===== src/rtl/register_file.sv =====
`default_nettype none
// ============================================================================
//  Module      : register_file
//  Description : Clocked register file with two registered read ports (x, y),
//                one write port (z), same-cycle write-to-read bypass, an
//                optional hardwired zero register and a per-register busy
//                scoreboard for operand-availability stalls.
//  Revision    : 1.0  initial release
// ============================================================================
module register_file #(
   parameter int b        = 8,   // data width
   parameter int N_b      = 4,   // select width, depth = 2**N_b
   parameter int ZERO_REG = 0    // 1: register 0 reads 0, is never written or busy
) (
   input  logic           clk,
   input  logic           rst_n,
   output logic [b-1:0]   x,
   output logic [b-1:0]   y,
   input  logic [b-1:0]   z,
   input  logic           x_enb,
   input  logic           y_enb,
   input  logic           z_enb,
   input  logic [N_b-1:0] x_sel,
   input  logic [N_b-1:0] y_sel,
   input  logic [N_b-1:0] z_sel,
   input  logic           busy_set,
   input  logic [N_b-1:0] busy_sel,
   output logic           x_busy,
   output logic           y_busy
);

   localparam int D  = 2**N_b;
   localparam bit ZR = (ZERO_REG != 0);

   logic [b-1:0] regs_q [D];
   logic [D-1:0] wr_en;
   logic [D-1:0] busy_q;
   logic [D-1:0] busy_d;
   logic [b-1:0] x_q, x_d;
   logic [b-1:0] y_q, y_d;

   // Per-register write-enable decode and scoreboard next-state.
   // A busy_set to the same index as the clearing write wins, since it
   // represents a newly issued producer for that register.
   for (genvar i = 0; i < D; i++) begin : g_reg
      localparam logic [N_b-1:0] IDX = N_b'(i);
      if (ZR && (i == 0)) begin : g_zero
         assign wr_en[i]  = 1'b0;
         assign busy_d[i] = 1'b0;
      end else begin : g_norm
         assign wr_en[i]  = z_enb && (z_sel == IDX);
         assign busy_d[i] = (busy_set && (busy_sel == IDX)) ? 1'b1 :
                            wr_en[i]                        ? 1'b0 :
                                                              busy_q[i];
      end
   end

   // Storage array: write z into the addressed register.
   always_ff @(posedge clk or negedge rst_n) begin
      if (!rst_n) begin
         for (int i = 0; i < D; i++) regs_q[i] <= '0;
      end else begin
         for (int i = 0; i < D; i++) begin
            if (wr_en[i]) regs_q[i] <= z;
         end
      end
   end

   // Read-port next values: hold when disabled, zero register reads 0,
   // otherwise a same-edge write to the same address is forwarded.
   always_comb begin
      x_d = x_q;
      if (x_enb) begin
         if (ZR && (x_sel == '0))            x_d = '0;
         else if (z_enb && (z_sel == x_sel)) x_d = z;
         else                                x_d = regs_q[x_sel];
      end
      y_d = y_q;
      if (y_enb) begin
         if (ZR && (y_sel == '0))            y_d = '0;
         else if (z_enb && (z_sel == y_sel)) y_d = z;
         else                                y_d = regs_q[y_sel];
      end
   end

   // Registered read outputs and busy scoreboard.
   always_ff @(posedge clk or negedge rst_n) begin
      if (!rst_n) begin
         x_q    <= '0;
         y_q    <= '0;
         busy_q <= '0;
      end else begin
         x_q    <= x_d;
         y_q    <= y_d;
         busy_q <= busy_d;
      end
   end

   assign x = x_q;
   assign y = y_q;

   // A write to the operand this cycle satisfies it via bypass, so it is
   // no longer reported busy.
   assign x_busy = busy_q[x_sel] && !(z_enb && (z_sel == x_sel));
   assign y_busy = busy_q[y_sel] && !(z_enb && (z_sel == y_sel));

endmodule
`default_nettype wire


===== config.mk =====
export PLATFORM = asap7
export DESIGN_NAME = register_file
export DESIGN_NICKNAME = d
export VERILOG_FILES = /design/src/rtl/register_file.sv
export SDC_FILE = /design/constraint.sdc
export NUM_CORES = 1
export LEC_CHECK = 0
export BUFFER_PORTS_ARGS = -buffer_cell BUFx2_ASAP7_75t_R
export CORE_MARGIN = 1.5
export CORE_UTILIZATION = 23
export CORNER = TC
export DETAILED_ROUTE_END_ITERATION = 8
export PLACE_DENSITY_LB_ADDON = 0.3
export SKIP_LAST_GASP = 1
export SYNTH_ARGS = -nofsm -noshare
export SYNTH_HDL_FRONTEND = slang
export SYNTH_SLANG_ARGS = --single-unit

===== constraint.sdc =====
# times in ps, capacitances in fF
create_clock -name clk -period 279 [get_ports clk]
set_input_delay 41.85 -clock clk [delete_from_list [all_inputs] [get_ports clk]]
set_output_delay 41.85 -clock clk [all_outputs]
set_load 0.5 [all_outputs]

==> impl_metrics.toml, run 1 <==
[die]
start_util = 0.2334
coreArea_sq_um = 623.7
ioPinCount = 48
die_area_sq_um = 792.8
num_rows = 92
die_h_um = 28.16
dieWidth_um = 28.16

[synthesis]
yosysUniqueCellTypes = 28
syn_area_sq_um = 145.6
async_flop_share = 1.000
ys_warn_count = 1
netlist_top_cells_area = "DFFASRHQNx1, OA211x2, NAND2x1"
ys_ff_latch = 160
synth_cells = 1089
syn_avg_cell_area_sq_um = 0.1337
synth_top_area_share = 0.4167
yosysSeqAreaShare = 0.4167
yosys.area.top_type = "DFFASRHQNx1"
synth_ff_type = "DFFASRHQNx1"
netlist_top_cells_count = "NAND2x1, DFFASRHQNx1, OA211x2"
yosysMostFrequentCell = "NAND2x1"

[timing]
max_freq_mhz = 2996
skew_ps = 6.396
fin_crit_ps = 333.7
holdWs_ps = 8.536
finalHoldViolations = 0
slew_headroom = 0.5218
setup_ws_ps = -54.74
setup_viol = 2
finalCritPeriodShare = 1.196
slew_violations = 0
totalNegativeSetupSlack_ps = -107.3
tightest_slew_ps = 153.0
rsz0062_at_grt = "true"

[critical_path]
r2r-start = "regs_q[102]"
crit_arrival_ps = 292
crit_start = "busy_q[13]"
cp.required_ps = 237
crit_chain = "NAND2x1 -> OA211x2 -> OR3x1 -> AND3x1 -> OA21x2 -> BUFx3"
path_buf_inv = 1
crit_type = "flip-flop to output port"
endpoint_kind = "output port"
crit_family = "flip-flops"
max_stage_delay_ps = 69
slowest_stage = "DFFASRHQNx1"
crit_path_start_kind = "flip-flop"
cp_max_fo = 3

[flow_run]
drv_cap = 0

[min_path]
hold_path_startpoint = "busy_sel[0]"
min_path_type = "input pin to flip-flop"

[clock_tree]
cts.clk_slew.worst_paths_ps = 13
clock_latency_ps = 83
cts-root-buf = "BUFx8"
htreeDepth = 4
cts_buffers = 17
cts_buffer_depth = 2
cts_num_sinks = 160
cts_tree = "built"

[global_routing]
use_m3 = 0.1166
grt_max_degree = 61
grt.overflow.total = 0
globalRoutem2Util = 0.1612
gr-usage-all-layers = 0.06384
grt_use_m4 = 0.01936
grt_pass1_wl_um = 6089
busiest_layer = "M2"
grt_pass1_vias = 9715

[layout]
drive_gt1_frac = 0.3404
antennaDiodeCount = 0
nNetsFinal = 1333
instances_no_fill = 1547
fill_cells = 2824
syn_to_final_growth_pct = 17.48

[drt]
num_vias = 11280
routed_wl_um = 4193
ant_nets = 0
drc = 0
firstDrtPassIters = 4
drtIter0Drc = 381
routed_via_density = 7.293
wire_per_inst_um = 2.710

[power_and_ir_drop]
p_leak_uw = 0.1182
power_density_mw_per_mm2 = 14420
p_total_uw = 2465
peakVddDrop_mv = 5.940

[placed_design]
pre_cts_ws_ps = -13.65
place_inst = 1497
port_buffers = 47
gp_congestion = 0.5642
place_hpwl_um = 2866

[status]
run_status = "complete, but fails checks"
violations = "negative setup slack"
registers in the layout, summed over array words and instances, names as in the netlist:
name,cells
regs_q,128
busy_q,16
x,8
y,8
metal layers:
metal | up-vias | part of all wire | wire length [um]
M7 | - | 0 | 0
M6 | 0 | 0 | 0
M5 | 0 | 0.022 | 94
M4 | 53 | 0.083 | 349
M3 | 644 | 0.46 | 1908
M2 | 6572 | 0.44 | 1841
M1 | 4014 | - | -
worst paths after layout:
kind,to,slack [ps],cells past startpoint
setup / recovery,y_busy,-55,6
hold / removal,busy_q[2],9,3
setup reg to reg,y[6],34,5
hold reg to reg,busy_q[2],57,1
max in group asynchronous,regs_q[47],157,5
min in group asynchronous,regs_q[36],19,4
kinds of logic after synthesis:
group,after synthesis,synth area share
buffers and inverters,209,0.09305
AOI/OAI and AO/OA,355,0.2654
and+or+nand+nor,356,0.2157
other,1,0.0003005
DFF,160,0.4167
xor gates and xnor gates,8,0.008814
final cells by class:
| class | count | area (sq um) | share of cell area |
|---|---|---|---|
| multi-input combinational | 719 | 71.33 | 0.4171 |
| clock inverter | 5 | 0.4666 | 0.002728 |
| sequential | 160 | 60.65 | 0.3547 |
| inverter | 112 | 4.986 | 0.02916 |
| timing repair buffer | 133 | 12.98 | 0.07588 |
| tap | 231 | 6.736 | 0.03939 |
| tie | 160 | 6.998 | 0.04092 |
| clock buffer | 27 | 6.867 | 0.04016 |
layout by cell type, fill, tap and decap left out, types with 45 or more instances in the layout:
cell type	Yosys	layout
AO21x1	104	104
OR3x1	47	47
TIEHIx1	1	160
INVx1	107	107
OA211x2	152	152
BUFx2	61	54
NOR2x1	65	65
BUFx3	21	45
OA21x2	58	58
DFFASRHQNx1	160	160
NAND2x1	189	189
worst reg2reg max path, stage by stage (launching register included):
cell	delay (ps)
DFFASRHQNx1	76
NAND2x1	15
OA211x2	38
OA33x2	40
AO21x1	27
OA211x2	38
report_power, final:
group	total, uW	internal [uW]	switching, uW
clock network	821	519	302
registers	944	808	136
logic	699	387	312
total	2470	1710	750
repair_timing:
action,in CTS,in global routing
hold endpoints to repair,51,0
gates resized for setup,2,0
hold buffers,9,0
pin swaps,7,3
endpoints found under the setup margin,2,2
setup buffers,7,2
through the flow:
stage	area [sq um]	util
final	171.0	0.2742
after global routing	171.0	0.2742
after CTS	170.8	0.2739
after detailed placement	162.2	0.2601
after global placement	162.2	0.2601
after floorplan	152.5	-
Note: power is estimated with default switching activity, not from simulation.
==> run 2: changes to the inputs <==
clock period = 350 ps   (was 279 ps; I/O delays follow)
==> run 2 against run 1 <==
  * The run now ends clean
  * Die area unchanged
  * Via count is 0.81% lower
  * Sequential power down 20%
  * Non-clock buffer count decreased by 36
  * Cell count fell by 2.5%
  * Register-to-register slack better by 74 ps
  * Clock skew down 0.53 ps
  * Critical path type unchanged
  * Largest power group unchanged
==> impl_metrics.toml, run 2 (synthesis results as in run 1) <==
[drt]
drtIter0Drc = 280
m4_length_um = 434
routed_wl_um = 4163
firstDrtPassIters = 4
drc = 0
num_vias = 11190
routed_via_density = 7.417
routed-wl-m3_um = 1852
topRoutingLayerUsed = "M5"
ant_nets = 0
wire_per_inst_um = 2.759
wl_m2_um = 1803

[timing]
finalCritPeriodShare = 0.9848
finalHoldViolations = 0
fin_crit_ps = 344.7
setup_ws_ps = 5.315
slew_headroom = 0.3807
holdWs_ps = 4.096
max_freq_mhz = 2901
totalNegativeSetupSlack_ps = 0
rsz0062_at_grt = "true"
slew_violations = 0
setup_viol = 0
skew_ps = 5.862
tightest_slew_ps = 198.2

[placed_design]
place_inst = 1466
place_hpwl_um = 2846
port_buffers = 47
pre_cts_ws_ps = 25.98
gp_congestion = 0.5674

[clock_tree]
cts-root-buf = "BUFx8"
cts_num_sinks = 160
cts_buffers = 17
htreeDepth = 4
clock_latency_ps = 82
cts.clk_slew.worst_paths_ps = 13
cts_buffer_depth = 2
cts_tree = "built"

[layout]
antennaDiodeCount = 0
mostFrequentLayoutCells = "NAND2x1, DFFASRHQNx1, TIEHIx1"
largest_reg_flops = 128
final_common_cell = "NAND2x1"
drive_gt1_frac = 0.3208
instances_no_fill = 1509
top_register = "regs_q"
fill_cells = 2803
nNetsFinal = 1297
syn_to_final_growth_pct = 14.28
multi_input_area_sq_um = 71.33
reg_top3 = "regs_q: 128 flops, busy_q: 16 flops"
register_area_sq_um = 60.65

[critical_path]
r2r-start = "regs_q[98]"
slowest_stage = "DFFASRHQNx1"
crit_type = "flip-flop to output port"
r2r_cells = 5
rrSetupSlack_ps = 108
timing.rr.end = "y[2]"
cp.required_ps = 298
crit_arrival_ps = 292
max_stage_delay_ps = 69
endpoint_kind = "output port"
crit_start = "busy_q[3]"
cp_max_fo = 3
crit_chain = "NAND2x1 -> OA211x2 -> OR3x1 -> AND3x1 -> OA21x2 -> BUFx3"
crit_family = "flip-flops"
path_buf_inv = 1
crit_path_start_kind = "flip-flop"

[status]
run_status = "finished, final reports clean"

[global_routing]
gr-usage-all-layers = 0.06289
grt_pass1_wl_um = 5996
grt_pass1_vias = 9481
grt.overflow.total = 0
grt_max_degree = 75

[power_and_ir_drop]
p_seq_frac = 0.391
intPower_uw = 1331
power_frac_clock = 0.325
peakVddDrop_mv = 5.533
p_leak_uw = 0.1102
combPwrFrac = 0.284
power_density_mw_per_mm2 = 11570
p_switching_uw = 593.5
p_sw_frac = 0.3083

[die]
start_util = 0.2334
ioPinCount = 48
coreArea_sq_um = 623.7
dieWidth_um = 28.16
die_area_sq_um = 792.8
num_rows = 92
die_h_um = 28.16

[min_path]
min_path_type = "input pin to async pin"

[flow_run]
drv_cap = 0
==> run 2: cell count changes in the layout (fill, tap and decap cells not counted) <==
cell    delta
BUFx6f    -24
BUFx2      -7
BUFx3      -7
BUFx10     -3
INVx3      +2
BUFx24     +1
==> run 2: metal layers <==
layer,GRT usage,vias up
M1,-,3940
M2,0.1595,6551
M3,0.1112,660
M4,0.02563,41
M5,0.01355,0
M6,0,0
M7,0,-
==> run 2: layout make-up <==
cell class	count	area share
Inverter	112	0.02997
Sequential cell	160	0.3646
Timing Repair Buffer	97	0.05250
Tap cell	231	0.04049
Tie cell	160	0.04207
Clock buffer	23	0.03795
Clock inverter	7	0.003681
Multi-Input combinational cell	719	0.4287
==> run 2: per-stage QoR <==
| stage | cell area, sq um | util | power [uW] |
|---|---|---|---|
| 3_5_place_dp | 158.3 | 0.2538 | 1293 |
| 2_1_floorplan | 152.5 | - | 1203 |
| 5_1_grt | 166.4 | 0.2667 | 1991 |
| 3_3_place_gp | 158.3 | 0.2538 | 1290 |
| 6_report | 166.4 | 0.2667 | 1925 |
| 4_1_cts | 166.0 | 0.2661 | 1929 |
==> run 2: worst max path at each step <==
| stage | cells past startpoint | slack (ps) | to |
|---|---|---|---|
| floorplan | 8 | 67 | y_busy |
| global placement | 7 | 20 | y[6] |
| detailed placement | 7 | 26 | y[6] |
| CTS | 6 | -0.4 | y_busy |
| global route | 6 | -5 | x_busy |
| finish | 6 | 5 | x_busy |
==> run 2: power by group through the flow <==
stage	sequential (uW)	clock, uW	combinational (uW)
3_3_place_gp	763	0	527
6_report	752	626	547
3_5_place_dp	762	0	531
2_1_floorplan	749	0	454
4_1_cts	753	635	541
5_1_grt	761	655	575
==> run 2: repair_timing <==
| action | in CTS | in global routing |
|---|---|---|
| setup buffers | 5 | 4 |
| endpoints found under the hold margin | 11 | 0 |
| pin swaps | 6 | 8 |
| endpoints found under the setup margin | 2 | 2 |
| resized for setup | 1 | 1 |
| hold buffers | 4 | 0 |
